File: src/rtl/ctrl_pkt_pkg.sv
// ctrl_pkt_pkg: constants and FSM state type shared by the control-packet transmitter and the receiving wrapper
package ctrl_pkt_pkg;
    localparam logic [15:0] CTRL_MAGIC  = 16'hC0DE;
    localparam logic [15:0] INSTR_WRITE = 16'h0001;
    localparam logic [15:0] INSTR_READ  = 16'h0002;
    localparam int          HDR_WORDS   = 6;
    typedef enum logic [1:0] {IDLE, HDR, PAY, DONE} state_t;
endpackage

File: src/rtl/axis_skid_buf2.sv
// axis_skid_buf2: 2-entry output register / skid buffer for an AXI-Stream master
// Ports: clk/rst_n (async active-low); i_valid/i_data push a word (caller guarantees room);
//        o_valid/o_data drive the stream, popped on o_valid && i_ready; o_count = occupancy 0..2.
module axis_skid_buf2 #(
    parameter int W = 17
) (
    input  logic         clk,
    input  logic         rst_n,
    input  logic         i_valid,
    input  logic [W-1:0] i_data,
    input  logic         i_ready,
    output logic         o_valid,
    output logic [W-1:0] o_data,
    output logic [1:0]   o_count
);
    logic [W-1:0] r_d0, r_d1;
    logic [1:0]   r_cnt;
    logic         w_pop;

    assign w_pop   = (r_cnt != 2'd0) && i_ready;
    assign o_valid = r_cnt != 2'd0;
    assign o_data  = r_d0;
    assign o_count = r_cnt;

    // r_d0 is the presented beat; it only changes when empty or when popped
    always_ff @(posedge clk or negedge rst_n) begin
        if (!rst_n) begin
            r_d0  <= '0;
            r_d1  <= '0;
            r_cnt <= 2'd0;
        end else begin
            if ((r_cnt == 2'd0 || (r_cnt == 2'd1 && w_pop)) && i_valid)
                r_d0 <= i_data;
            else if (r_cnt == 2'd2 && w_pop)
                r_d0 <= r_d1;
            if (i_valid && ((r_cnt == 2'd1 && !w_pop) || (r_cnt == 2'd2 && w_pop)))
                r_d1 <= i_data;
            r_cnt <= r_cnt + {1'b0, i_valid} - {1'b0, w_pop};
        end
    end
endmodule

File: src/rtl/axis_cmd_packet_tx.sv
// axis_cmd_packet_tx: builds BRAM control packets (6-word header + WRITE payload) on an AXI-Stream master
// Ports: aclk/aresetn (async active-low); cmd_* command request with valid/ready;
//        m_axis_* stream master; src_rd_* banked source memory (1-cycle read latency);
//        tx_busy/tx_done packet status; cmd_error pulse on rejected command.
module axis_cmd_packet_tx
    import ctrl_pkt_pkg::*;
#(
    parameter int DATA_WIDTH = 16,
    parameter int BRAM_COUNT = 16,
    parameter int ADDR_WIDTH = 9
) (
    input  logic                          aclk,
    input  logic                          aresetn,
    input  logic                          cmd_valid,
    output logic                          cmd_ready,
    input  logic [DATA_WIDTH-1:0]         cmd_instr,
    input  logic [DATA_WIDTH-1:0]         cmd_bram_start,
    input  logic [DATA_WIDTH-1:0]         cmd_bram_end,
    input  logic [ADDR_WIDTH-1:0]         cmd_addr_start,
    input  logic [DATA_WIDTH-1:0]         cmd_count,
    output logic [DATA_WIDTH-1:0]         m_axis_tdata,
    output logic                          m_axis_tvalid,
    input  logic                          m_axis_tready,
    output logic                          m_axis_tlast,
    output logic                          src_rd_en,
    output logic [$clog2(BRAM_COUNT)-1:0] src_rd_bank,
    output logic [ADDR_WIDTH-1:0]         src_rd_addr,
    input  logic [DATA_WIDTH-1:0]         src_rd_data,
    output logic                          tx_busy,
    output logic                          tx_done,
    output logic                          cmd_error
);
    localparam int BW = $clog2(BRAM_COUNT);

    state_t                r_state, w_next;
    logic [DATA_WIDTH-1:0] r_instr, r_bstart, r_bend, r_count, r_k;
    logic [ADDR_WIDTH-1:0] r_astart, r_addr;
    logic [BW-1:0]         r_bank;
    logic [2:0]            r_hdr_idx;
    logic                  r_rd_done, r_inflight, r_inf_last, r_err;

    logic                  w_accept, w_bad, w_write, w_pop, w_push_hdr, w_hdr_final, w_hdr_last;
    logic                  w_push, w_issue, w_rd_last, w_out_valid;
    logic [1:0]            w_cnt, w_occ;
    logic [DATA_WIDTH-1:0] w_hdr_word;
    logic [DATA_WIDTH:0]   w_in_data, w_out;

    assign w_accept = cmd_valid && cmd_ready;
    assign w_bad    = (cmd_count == '0) || (cmd_bram_end < cmd_bram_start) ||
                      (cmd_bram_end >= DATA_WIDTH'(BRAM_COUNT));
    assign w_write  = r_instr == DATA_WIDTH'(INSTR_WRITE);
    assign w_pop    = w_out_valid && m_axis_tready;
    // occupancy left after this cycle's pop, before any push
    assign w_occ    = w_cnt - {1'b0, w_pop};

    assign w_hdr_final = r_hdr_idx == 3'(HDR_WORDS - 1);
    assign w_push_hdr  = (r_state == HDR) && (r_hdr_idx < 3'(HDR_WORDS)) && (w_occ != 2'd2);
    assign w_hdr_last  = w_hdr_final && !w_write;
    assign w_hdr_word  = (r_hdr_idx == 3'd0) ? DATA_WIDTH'(CTRL_MAGIC) :
                         (r_hdr_idx == 3'd1) ? r_instr  :
                         (r_hdr_idx == 3'd2) ? r_bstart :
                         (r_hdr_idx == 3'd3) ? r_bend   :
                         (r_hdr_idx == 3'd4) ? DATA_WIDTH'(r_astart) : r_count;

    // read data returning this cycle always has priority; header pushes never overlap it
    assign w_push    = w_push_hdr || r_inflight;
    assign w_in_data = r_inflight ? {r_inf_last, src_rd_data} : {w_hdr_last, w_hdr_word};

    // a read may only be issued if its word is guaranteed a buffer slot next cycle;
    // the first read goes out alongside the final header word so the stream stays gap-free
    assign w_rd_last = (r_bank == r_bend[BW-1:0]) && (r_k == r_count - 1'b1);
    assign w_issue   = w_write && !r_rd_done &&
                       (({1'b0, w_occ} + {2'b0, w_push}) < 3'd2) &&
                       ((w_push_hdr && w_hdr_final) || r_state == PAY);

    axis_skid_buf2 #(.W(DATA_WIDTH + 1)) u_skid (
        .clk     (aclk),
        .rst_n   (aresetn),
        .i_valid (w_push),
        .i_data  (w_in_data),
        .i_ready (m_axis_tready),
        .o_valid (w_out_valid),
        .o_data  (w_out),
        .o_count (w_cnt)
    );

    assign m_axis_tvalid = w_out_valid;
    assign m_axis_tdata  = w_out[DATA_WIDTH-1:0];
    assign m_axis_tlast  = w_out[DATA_WIDTH];
    assign cmd_ready     = r_state == IDLE;
    assign tx_busy       = (r_state == HDR) || (r_state == PAY);
    assign tx_done       = r_state == DONE;
    assign cmd_error     = r_err;
    assign src_rd_en     = w_issue;
    assign src_rd_bank   = r_bank;
    assign src_rd_addr   = r_addr;

    always_ff @(posedge aclk or negedge aresetn) begin
        if (!aresetn)
            r_state <= IDLE;
        else
            r_state <= w_next;
    end

    always_comb begin
        w_next = r_state;
        if (r_state == IDLE)
            w_next = (w_accept && !w_bad) ? HDR : IDLE;
        else if (r_state == DONE)
            w_next = IDLE;
        else if (w_pop && m_axis_tlast)
            w_next = DONE;
        else if (r_state == HDR && w_push_hdr && w_hdr_final && w_write)
            w_next = PAY;
    end

    always_ff @(posedge aclk or negedge aresetn) begin
        if (!aresetn) begin
            r_instr    <= '0;
            r_bstart   <= '0;
            r_bend     <= '0;
            r_count    <= '0;
            r_astart   <= '0;
            r_hdr_idx  <= '0;
            r_bank     <= '0;
            r_addr     <= '0;
            r_k        <= '0;
            r_rd_done  <= 1'b0;
            r_inflight <= 1'b0;
            r_inf_last <= 1'b0;
            r_err      <= 1'b0;
        end else begin
            r_err      <= w_accept && w_bad;
            r_inflight <= w_issue;
            r_inf_last <= w_rd_last;
            if (w_accept) begin
                r_instr   <= cmd_instr;
                r_bstart  <= cmd_bram_start;
                r_bend    <= cmd_bram_end;
                r_count   <= cmd_count;
                r_astart  <= cmd_addr_start;
                r_hdr_idx <= '0;
                r_bank    <= cmd_bram_start[BW-1:0];
                r_addr    <= cmd_addr_start;
                r_k       <= '0;
                r_rd_done <= 1'b0;
            end
            if (w_push_hdr)
                r_hdr_idx <= r_hdr_idx + 3'd1;
            // address wraps inside a bank; only exhausting count advances the bank
            if (w_issue) begin
                if (r_k == r_count - 1'b1) begin
                    r_k       <= '0;
                    r_bank    <= r_bank + 1'b1;
                    r_addr    <= r_astart;
                    r_rd_done <= w_rd_last;
                end else begin
                    r_k    <= r_k + 1'b1;
                    r_addr <= r_addr + 1'b1;
                end
            end
        end
    end
endmodule

File: config.mk
export PLATFORM = asap7
export DESIGN_NAME = axis_cmd_packet_tx
export DESIGN_NICKNAME = d
export VERILOG_FILES = /design/src/rtl/ctrl_pkt_pkg.sv /design/src/rtl/axis_skid_buf2.sv /design/src/rtl/axis_cmd_packet_tx.sv
export SDC_FILE = /design/constraint.sdc
export NUM_CORES = 1
export LEC_CHECK = 0
export ABC_AREA = 1
export BUFFER_PORTS_ARGS = -buffer_cell BUFx2_ASAP7_75t_R
export CAP_MARGIN = 40
export CORE_MARGIN = 1
export CORE_UTILIZATION = 50
export CORNER = TC
export DETAILED_ROUTE_END_ITERATION = 12
export PLACE_DENSITY = 0.72
export SLEW_MARGIN = 20
export SYNTH_ARGS = -nofsm -noshare
export SYNTH_HDL_FRONTEND = slang
export SYNTH_SLANG_ARGS = --single-unit
export TNS_END_PERCENT = 1
File: constraint.sdc
# times in ps, capacitances in fF
create_clock -name aclk -period 1010 [get_ports aclk]
set_clock_uncertainty 20 [all_clocks]
set_input_delay 50.5 -clock aclk [delete_from_list [all_inputs] [get_ports aclk]]
set_output_delay 50.5 -clock aclk [all_outputs]
set_load 10 [all_outputs]
==> results of run 1 <==
==> sequential cells by signal, summed over array words and instances, names as in the netlist <==
signal and count:
r_bend 16, r_rd_done 1, r_inf_last 1, u_skid.o_count 2
r_count 16, src_rd_addr 9, r_inflight 1, r_k 16
r_astart 9, u_skid.o_data 17, r_instr 16, r_state 2
src_rd_bank 4, r_bstart 16, r_hdr_idx 3, cmd_error 1
u_skid.r_d1 17
==> kinds of logic after synthesis <==
logic type               Yosys count  share of synthesized area, %
other                              1                       0.03005
XOR/XNOR                          58                         6.391
AO/OA/AOI/OAI                    291                         21.53
adder cells (fa/ha/maj)            2                        0.1803
flip-flops                       147                         38.29
AND/OR/NAND/NOR                  404                         26.43
buffers and inverters            194                         7.152
==> synth_stat cells <==
cell         count
AND3x2           1
NAND2x1         76
NAND2x2          5
AOI21x1         85
AO21x1         115
OA21x2          12
XNOR2x2         19
TIEHIx1          1
AND4x1          11
AND2x2          37
NOR3x1          10
DFFASRHQNx1    147
INVx2            3
AO21x2           1
OR3x1           27
NOR2x1         173
AO22x1           4
AO32x1           8
AO221x1          5
OA22x2           2
BUFx3            2
NOR2x2           3
INVx3            1
AND5x1           2
OR4x1            8
XOR2x2          39
OA211x2         12
BUFx6f           4
MAJx2            2
OR2x2            5
AO22x2           2
BUFx2           44
BUFx4f           1
AOI22x1          7
OAI22x1         14
INVx1          139
OAI21x1         24
NAND3x1         19
AND3x1          26
NAND3x2          1
==> power groups by stage <==
stage	clock network, W	logic [W]	registers [W]
after detailed placement	0	0.000643	0.000346
after global routing	0.000166	0.000722	0.000348
after CTS	0.000160	0.000688	0.000343
after global placement	0	0.000639	0.000345
after floorplan	0	0.000582	0.000325
final	0.000159	0.000693	0.000343
==> what timing repair did <==
action,CTS,global route
setup buffers,0,0
hold buffers,215,6
endpoints found under the hold margin,172,29
==> worst max-delay path: cells and delay by family, from the launching register on <==
kind / cells / cell delay [ps]
AND/OR/NAND/NOR: 5 / 172
buffers and inverters: 3 / 145
flip-flops: 1 / 71
AO/OA/AOI/OAI: 3 / 113
==> through the flow <==
stage / hold slack [ps] / instances / setup WS [ps] / power, W
final: 1.965 / 1702 / 453.7 / 0.001195
after global routing: 0.3695 / 1702 / 435.9 / 0.001235
after CTS: 0.4682 / 1693 / 459.3 / 0.001190
after detailed placement: 39.28 / 1447 / 455.9 / 0.0009894
after global placement: 38.37 / 1446 / 470.2 / 0.0009841
after floorplan: 9.337 / 1243 / 594.0 / 0.0009070
==> per-layer routing <==
layer | wire length [um] | track usage, % | share of wire, %
M2 | 1305 | 27.67 | 39
M3 | 1630 | 22.40 | 48
M4 | 331 | 2.815 | 9.8
M5 | 94 | 2.548 | 2.8
M6 | 0 | 0 | 0
M7 | 0 | 0 | 0
==> layout make-up <==
cell class / count / area share [%]
Inverter: 143 / 3.441
Clock buffer: 17 / 1.832
Clock inverter: 14 / 1.253
Sequential cell: 147 / 30.30
Tap cell: 124 / 1.966
Timing Repair Buffer: 355 / 14.54
Multi-Input combinational cell: 755 / 43.17
Tie cell: 147 / 3.497
==> final timing paths <==
check                                  startpoint             end  slack [ps]  depth (start not counted)
worst max-delay path            u_skid.o_count[1]         r_k[14]         454                         11
worst min-delay path            cmd_addr_start[0]     r_astart[0]           2                          5
worst max register to register  u_skid.o_count[1]         r_k[14]         454                         11
worst min register to register        r_astart[7]     r_astart[7]          40                          1
max in group asynchronous                 aresetn  u_skid.r_d1[3]         861                          6
min in group asynchronous                 aresetn      r_count[2]           3                          5
==> run metrics, run 1 <==
startpoint types flip-flop; Mean Syn Cell Area approximately 0.13 sq um; Gate power share roughly 58%; Sequential Area between 50 and 60 sq um; PortBufs 128; Worst Setup Path Type reg -> reg; CP Max Fanout 22; Initial Util between 50% and 60%; DRC 0; Die X about 19 um; fmax around 1800 MHz; CTS tree done; area grow syn2layout 26.33%; largest net degree at the start of global routing approximately 110; final hold violations 0; highest-count cells in the layout ignoring fill and taps 347 x BUFx2, 173 x NOR2x1, 147 x DFFASRHQNx1, 147 x TIEHIx1, 139 x INVx1; commonest non-fill, non-tap cell in the layout BUFx2; final net count around 1700; Yosys cell types 40; cell area after synthesis 145.6 sq um; multi-input logic area a little under 80 sq um; post-layout minimum cycle time ~560 ps; Int Power about 0.00064 W; DRT antenna net count 0; Worst EP arrival 603 ps; max-cap viol count 0; ranking of synthesized cells by area DFFASRHQNx1 38%, NOR2x1 10%, AO21x1 6.9%; RSZ-0062 raised after global routing no; leakage power total 124.7 nW; CTS max path bufs 2; Tcrit/Tclk final between 50% and 60%; total gr overflow 0; vias post-DR 11385; post-DP HPWL between 2000 and 2500 um; switching portion of total power a little under half; 1st-iter DRT viols between 200 and 300; Synth Register Bits around 150; # fillers ~1500; status completed; Yosys top cell area share about two fifths; Crit-path slowest cell INVx1; Crit path largest cell delay 105 ps; Root Driver BUFx4; VDD IR max 2.653 mV; Placer Congestion between 0.5 and 0.6; endpoints failing setup 0; area of placed instances approximately 160 sq um; DR WL/cell roughly 2 um; Die Height around 19 um; Site Rows 62; CORE AREA 284.7 sq um; WP data required roughly 1100 ps; clock buffer count from CTS 17; drt total wl about 3400 um; Clk pwr share a little over an eighth; vias in the first global route 10495; Fin Setup TNS 0 ps; Synth Warn # 1; cell taking the most area after synthesis DFFASRHQNx1; sequential area share after synthesis 38.29%; fraction of layout cells with a size suffix above 1 approximately 34%; Psw 0.0005548 W; CTS clk-pin slew, worst paths between 15 and 20 ps; Die Area roughly 360 sq um; Rel. slew slack a little under a fifth; worst min path class in -> reg; IO Pins approximately 130; Flop pwr share 28.7%; first drt pass iteration count 4; n_diodes 0; H-tree levels 4; vias per cell 6.689; Crit. End Element flip-flop; fin area 183.9 sq um; GRT Util Overall a little under an eighth; Cell Chain, Critical Path INVx1, AND3x2, NOR2x1, AOI21x1, AOI21x1, NOR2x1, INVx1, AO21x2, INVx1, NOR2x1, NOR2x1; Post-Syn Instances 1097; Core Util, Final between 60% and 70%; Clock Sinks between 100 and 150; worst-margin pin slew ~260 ps; P per Cell Area ~6500 nW/um^2; first-pass GRT wire length roughly 5300 um; most frequent cell on the critical path NOR2x1; clock latency at the later pin of the worst-skew pair approximately 90 ps; Max Slew Vio Count 0
(Power assumes the default switching activity.)
==> run 2: changes to the inputs <==
==> constraint.sdc (replaced) <==
# times in ps, capacitances in fF
create_clock -name aclk -period 575 [get_ports aclk]
set_clock_uncertainty 20 [all_clocks]
set_input_delay 28.75 -clock aclk [delete_from_list [all_inputs] [get_ports aclk]]
set_output_delay 28.75 -clock aclk [all_outputs]
set_load 10 [all_outputs]
==> run metrics, run 2 (synthesis results as in run 1) <==
post-DP HPWL 2439 um (+0.30%); Clock Sinks 147 (unchanged); vias post-DR 12124 (+6.5%); Worst EP arrival 555 ps (-47 ps); post-layout minimum cycle time 496.9 ps (-59.40 ps); Die Area 363.3 sq um (unchanged); VDD IR max 4.482 mV (+69%); status completed; multi-input logic area 79.37 sq um (unchanged); Rel. slew slack 38.51% (+21 points); first drt pass iteration count 4 (unchanged); M2 Resource Use GR 28.39% (+0.73 points); Hold Crit Start cmd_valid; clock latency at the later pin of the worst-skew pair 88 ps (-2 ps); worst min path class in -> reg; P per Cell Area 11250 nW/um^2 (+73%); Root Driver BUFx4; DRT antenna net count 0 (unchanged); M3 GRT Util 23.65% (+1.3 points); Site Rows 62 (unchanged); commonest non-fill, non-tap cell in the layout BUFx2; CORE AREA 284.7 sq um (unchanged); n_diodes 0 (unchanged); Psw 0.0009945 W (+79%); Gate power share 59.2% (+1.2 points); Fin Setup TNS 0 ps (unchanged); Placer Congestion 0.5805 (+1.1%); Die Height 19.06 um (unchanged); GRT Util Overall 11.79% (+0.47 points); Tcrit/Tclk final 86.41% (+31 points); DRC 0 (unchanged); vias in the first global route 11015 (+5.0%); Flop pwr share 27.7% (-1.0 points); M4 usage 2.998% (+0.18 points); largest net degree at the start of global routing 132 (+16%); final net count 1785 (+7.6%); Clk pwr share 13.1% (-0.2 points); 1st-iter DRT viols 345 (+17%); Post-Place Cells 1453 (+0.41%); CTS clk-pin slew, worst paths 20 ps (+2 ps); area grow syn2layout 32.97%; PortBufs 128 (unchanged); CTS max path bufs 2 (unchanged); worst r2r src r_count[1]; startpoint types flip-flop; Max Slew Vio Count 0 (unchanged); # fillers 1439 (-5.6%); IO Pins 129 (unchanged); endpoints failing setup 0 (unchanged); highest-count cells in the layout ignoring fill and taps 468 x BUFx2, 173 x NOR2x1, 147 x DFFASRHQNx1, 147 x TIEHIx1, 139 x INVx1; RSZ-0062 raised after global routing no; fmax 2013 MHz (+12%); drt total wl 3594 um (+6.9%); CP Max Fanout 12 (-45%); switching portion of total power 45.66% (-0.75 points); non-filler instance count after layout 1829 (+7.5%); fraction of layout cells with a size suffix above 1 38.59% (+4.9 points); CTS tree done; max-cap viol count 0 (unchanged); DR WL/cell 1.965 um (-0.49%); clock buffer count from CTS 17 (unchanged); leakage power total 134.9 nW (+8.2%); Int Power 0.001184 W (+85%); Die X 19.06 um (unchanged); Sequential Area 55.72 sq um (unchanged); first-pass GRT wire length 5487 um (+4.5%); WP data required 633 ps (-423 ps); final hold violations 0 (unchanged); busiest grt layer M2; worst-margin pin slew 196.8 ps (-65.61 ps); Worst Setup SP r_count[1]; total gr overflow 0 (unchanged); Crit. End Element flip-flop; H-tree levels 4 (unchanged); vias per cell 6.629 (-0.90%); Initial Util 51.12% (unchanged); Worst Setup Path Type reg -> reg
==> run 2: final timing paths <==
check	end	slack, ps	cells after the start
worst max register to register	src_rd_bank[1]	78	14
worst min-delay path	src_rd_bank[3]	3	6
worst min register to register	u_skid.r_d1[2]	50	2
min in group asynchronous	r_k[4]	9	6
max in group asynchronous	r_k[11]	451	6
worst max-delay path	src_rd_bank[1]	78	14
==> run 2: routing by layer <==
layer  routed length, um  part of all wire (%)
M2                  1312                    37
M3                  1795                    50
M4                   387                    11
M5                    99                   2.8
M6                     0                     0
M7                     0                     0
==> run 2: final cells by class <==
type,instances,share of cell area (%)
Clock buffer,19,1.868
Clock inverter,13,1.258
Inverter,143,3.270
Multi-Input combinational cell,755,41.01
Sequential cell,147,28.79
Tap cell,124,1.868
Tie cell,147,3.322
Timing Repair Buffer,481,18.61
==> run 2: power groups by stage <==
stage	combinational (W)	clock [W]	sequential, W
floorplan	0.00102	0	0.000570
detailed placement	0.00114	0	0.000607
CTS	0.00127	0.000287	0.000602
global placement	0.00113	0	0.000606
finish	0.00129	0.000285	0.000604
global route	0.00134	0.000298	0.000611
==> run 2: what timing repair did <==
item	CTS	global route
hold buffers	298	43
endpoints found under the hold margin	201	51
setup buffers	0	0
==> run 2: per-stage QoR <==
step / util (%) / total power, W / setup slack, ps / hold WS, ps / area (sq um)
after global placement: 56.82 / 0.001733 / 104.3 / 33.54 / 161.8
after global routing: 67.97 / 0.002252 / 59.15 / 0.02011 / 193.5
after CTS: 66.61 / 0.002157 / 84.54 / -8.645 / 189.7
after detailed placement: 56.82 / 0.001744 / 91.84 / 33.73 / 161.8
after floorplan: - / 0.001593 / 159.0 / -12.41 / 151.9
final: 67.97 / 0.002178 / 78.12 / 2.524 / 193.5
==> run 2: worst max-delay path: stages (launching register included) <==
cell         delay, ps
DFFASRHQNx1         91
NAND2x2             39
NOR2x2              45
NAND2x2             40
NOR3x1              41
XOR2x2              47
INVx1               11
NAND3x1             17
INVx1               11
NAND2x1             22
NOR3x1              30
AOI21x1             18
BUFx2               22
NAND2x1              9
BUFx2               19
==> run 3: changes to the inputs <==
--- a/config.mk
+++ b/config.mk
@@ -8,13 +8,15 @@
 export ABC_AREA = 1
 export BUFFER_PORTS_ARGS = -buffer_cell BUFx2_ASAP7_75t_R
 export CAP_MARGIN = 40
-export CORE_MARGIN = 1
+export CORE_MARGIN = 2
 export CORE_UTILIZATION = 50
 export CORNER = TC
 export DETAILED_ROUTE_END_ITERATION = 12
-export PLACE_DENSITY = 0.72
+export PLACE_DENSITY = 0.71
 export SLEW_MARGIN = 20
 export SYNTH_ARGS = -nofsm -noshare
 export SYNTH_HDL_FRONTEND = slang
+export SYNTH_HIERARCHICAL = 1
+export SYNTH_MINIMUM_KEEP_SIZE = 0
 export SYNTH_SLANG_ARGS = --single-unit
 export TNS_END_PERCENT = 1
==> run metrics, run 3 <==
status completed; commonest non-fill, non-tap cell in the layout BUFx2; P per Cell Area 9556 nW/um^2 (-15%); IO Pins 129 (unchanged); Post-CTS Setup Bufs 0 (unchanged); fraction of layout cells with a size suffix above 1 38.07% (-0.52 points); clock latency at the later pin of the worst-skew pair 87 ps (about the same); vias post-DR 12485 (+3.0%); first-pass GRT wire length 6018 um (+9.7%); DR WL/cell 2.093 um (+6.5%); simple logic cell fraction of the synthesized area 29.33% (+2.9 points); Fin Setup TNS 0 ps (unchanged); Tcrit/Tclk final 88.76% (+2.3 points); largest net degree at the start of global routing 80 (-39%); Sequential Area 55.72 sq um (unchanged); Mean Syn Cell Area 0.1319 sq um (-0.58%); CORE AREA 293.9 sq um (+3.2%); Initial Util 51.34% (+0.22 points); CTS tree done; Clock Sinks 147 (unchanged); endpoints failing setup 0 (unchanged); CTS clk-pin slew, worst paths 16 ps (-3 ps); top-count cell post-synth INVx1; sequential area share after synthesis 36.93% (-1.4 points); Post-Place Cells 1502 (+3.4%); multi-input logic area 82.71 sq um (+4.2%); Core Util, Final 66.75% (-1.2 points); 1st-iter DRT viols 359 (+4.1%); Synth Register Bits 147 (unchanged); first drt pass iteration count 4 (unchanged); fmax 1959 MHz (-2.6%); # fillers 1519 (+5.6%); Post-Syn Instances 1144 (+4.3%); GRT Util Overall 10.18% (-1.6 points); post-DP HPWL 2738 um (+12%); Rel. slew slack 41.71% (+3.2 points); final hold violations 0 (unchanged); dominant synthesized flop cell DFFASRHQNx1; Max Slew Vio Count 0 (unchanged); Worst EP arrival 552 ps (-3 ps); adder-cell share of the synthesized area 0.2609% (+0.081 points); xor-xnor portion of the synthesized cell area 4.464% (-1.9 points); Yosys top cell area share 36.93% (-1.4 points); Worst Setup Path Type reg -> reg; vias per cell 6.694 (+0.99%); H-tree levels 4 (unchanged); Synth Warn # 33 (+32); Crit. End Element flip-flop; largest family of logic cells by synthesized area simple AND/OR/NAND/NOR gates; WHS 1.863 ps (-0.6603 ps); DRT antenna net count 0 (unchanged); # hold bufs at CTS 307 (+3.0%); drt total wl 3904 um (+8.6%); compound-gate portion of the synthesized area 20.75% (-0.77 points); Die Height 21.37 um (+12%); Root Driver BUFx4; Die Area 456.8 sq um (+26%); Site Rows 63 (+1.6%); area grow syn2layout 30.02%; RSZ-0062 raised after global routing no; worst-margin pin slew 186.5 ps (-10.24 ps); DRC 0 (unchanged); total gr overflow 0 (unchanged); worst min path class in -> reg; cell area after synthesis 150.9 sq um (+3.7%); Tot Pwr 0.001875 W (-14%); Yosys cell types 46 (+15%); WP data required 617 ps (-16 ps); Placer Congestion 0.5708 (-1.7%); Die X 21.37 um (+12%); synth cell count leaders 151 x INVx1, 147 x DFFASRHQNx1, 138 x NOR2x1; ranking of synthesized cells by area DFFASRHQNx1 37%, NOR2x1 8.0%, AO21x1 7.4%; CTS max path bufs 2 (unchanged); PortBufs 128 (unchanged); CP Max Fanout 12 (unchanged); leakage power total 142.6 nW (+5.7%); final net count 1820 (+2.0%); VDD IR max 3.636 mV (-19%); async set-or-reset flop fraction in the synthesized netlist 100.0% (unchanged); max-cap viol count 0 (unchanged); cell taking the most area after synthesis DFFASRHQNx1; post-layout minimum cycle time 510.4 ps (+13.49 ps); n_diodes 0 (unchanged); vias in the first global route 11543 (+4.8%); startpoint types flip-flop; clock buffer count from CTS 17 (unchanged); non-filler instance count after layout 1865 (+2.0%); highest-count cells in the layout ignoring fill and taps 459 x BUFx2, 151 x INVx1, 147 x DFFASRHQNx1, 147 x TIEHIx1, 138 x NOR2x1
run 3: cell families after synthesis:
kind of cell / Yosys count
adders and majority gates: 3
DFF: 147
other: 2
xor gates and xnor gates: 42
buffers and inverters: 213
AOI/OAI and AO/OA: 294
and+or+nand+nor: 443
run 3: worst paths after layout:
check / startpoint / to / slack [ps] / depth (start not counted)
hold reg to reg: src_rd_addr[6] / src_rd_addr[6] / 39 / 1
min in group asynchronous: aresetn / r_bend[3] / 13 / 6
setup / recovery: r_count[1] / r_k[2] / 65 / 13
setup reg to reg: r_count[1] / r_k[2] / 65 / 13
max in group asynchronous: aresetn / u_skid/o_data[7] / 448 / 7
hold / removal: cmd_bram_end[8] / r_bend[8] / 2 / 5
run 3: layout make-up:
class	count	share of cell area [%]
Clock buffer	22	2.155
Clock inverter	9	0.4310
Inverter	160	3.686
Sequential cell	147	28.40
Tap cell	126	1.873
Timing Repair Buffer	472	18.02
Tie cell	147	3.277
Multi-Input combinational cell	782	42.16
run 3: where the power goes:
part | leakage [nW] | total [W] | internal, W | switching, W
clock | 7.28 | 0.000289 | 0.000159 | 0.000130
combinational | 111 | 0.000996 | 0.000448 | 0.000548
sequential | 24.6 | 0.000590 | 0.000454 | 0.000135
total | 143 | 0.00188 | 0.00106 | 0.000813
run 3: metal layers:
metal | global-route usage [%] | up-vias | wire (um)
M1 | - | 4775 | -
M2 | 22.83 | 6784 | 1386
M3 | 21.28 | 819 | 1972
M4 | 2.623 | 107 | 413
M5 | 2.640 | 0 | 131
M6 | 0 | 0 | 0
M7 | 0 | - | 0
run 3: critical path, stage by stage, from the launching register on:
cell	delay, ps
DFFASRHQNx1	97
NAND2x2	28
NOR2x2	27
NAND3x2	40
NOR2x2	24
NAND2x2	19
NAND2x1	18
AOI21x1	21
NOR2x2	21
NAND2x1	18
OAI21x1	41
NAND2x2	56
INVx2	29
AOI221x1	20
run 3: per-stage QoR:
step	setup WS, ps	area (sq um)
detailed placement	66.89	166.8
global placement	72.79	166.2
global route	40.63	196.2
floorplan	85.19	157.2
CTS	62.91	194.4
finish	64.63	196.2
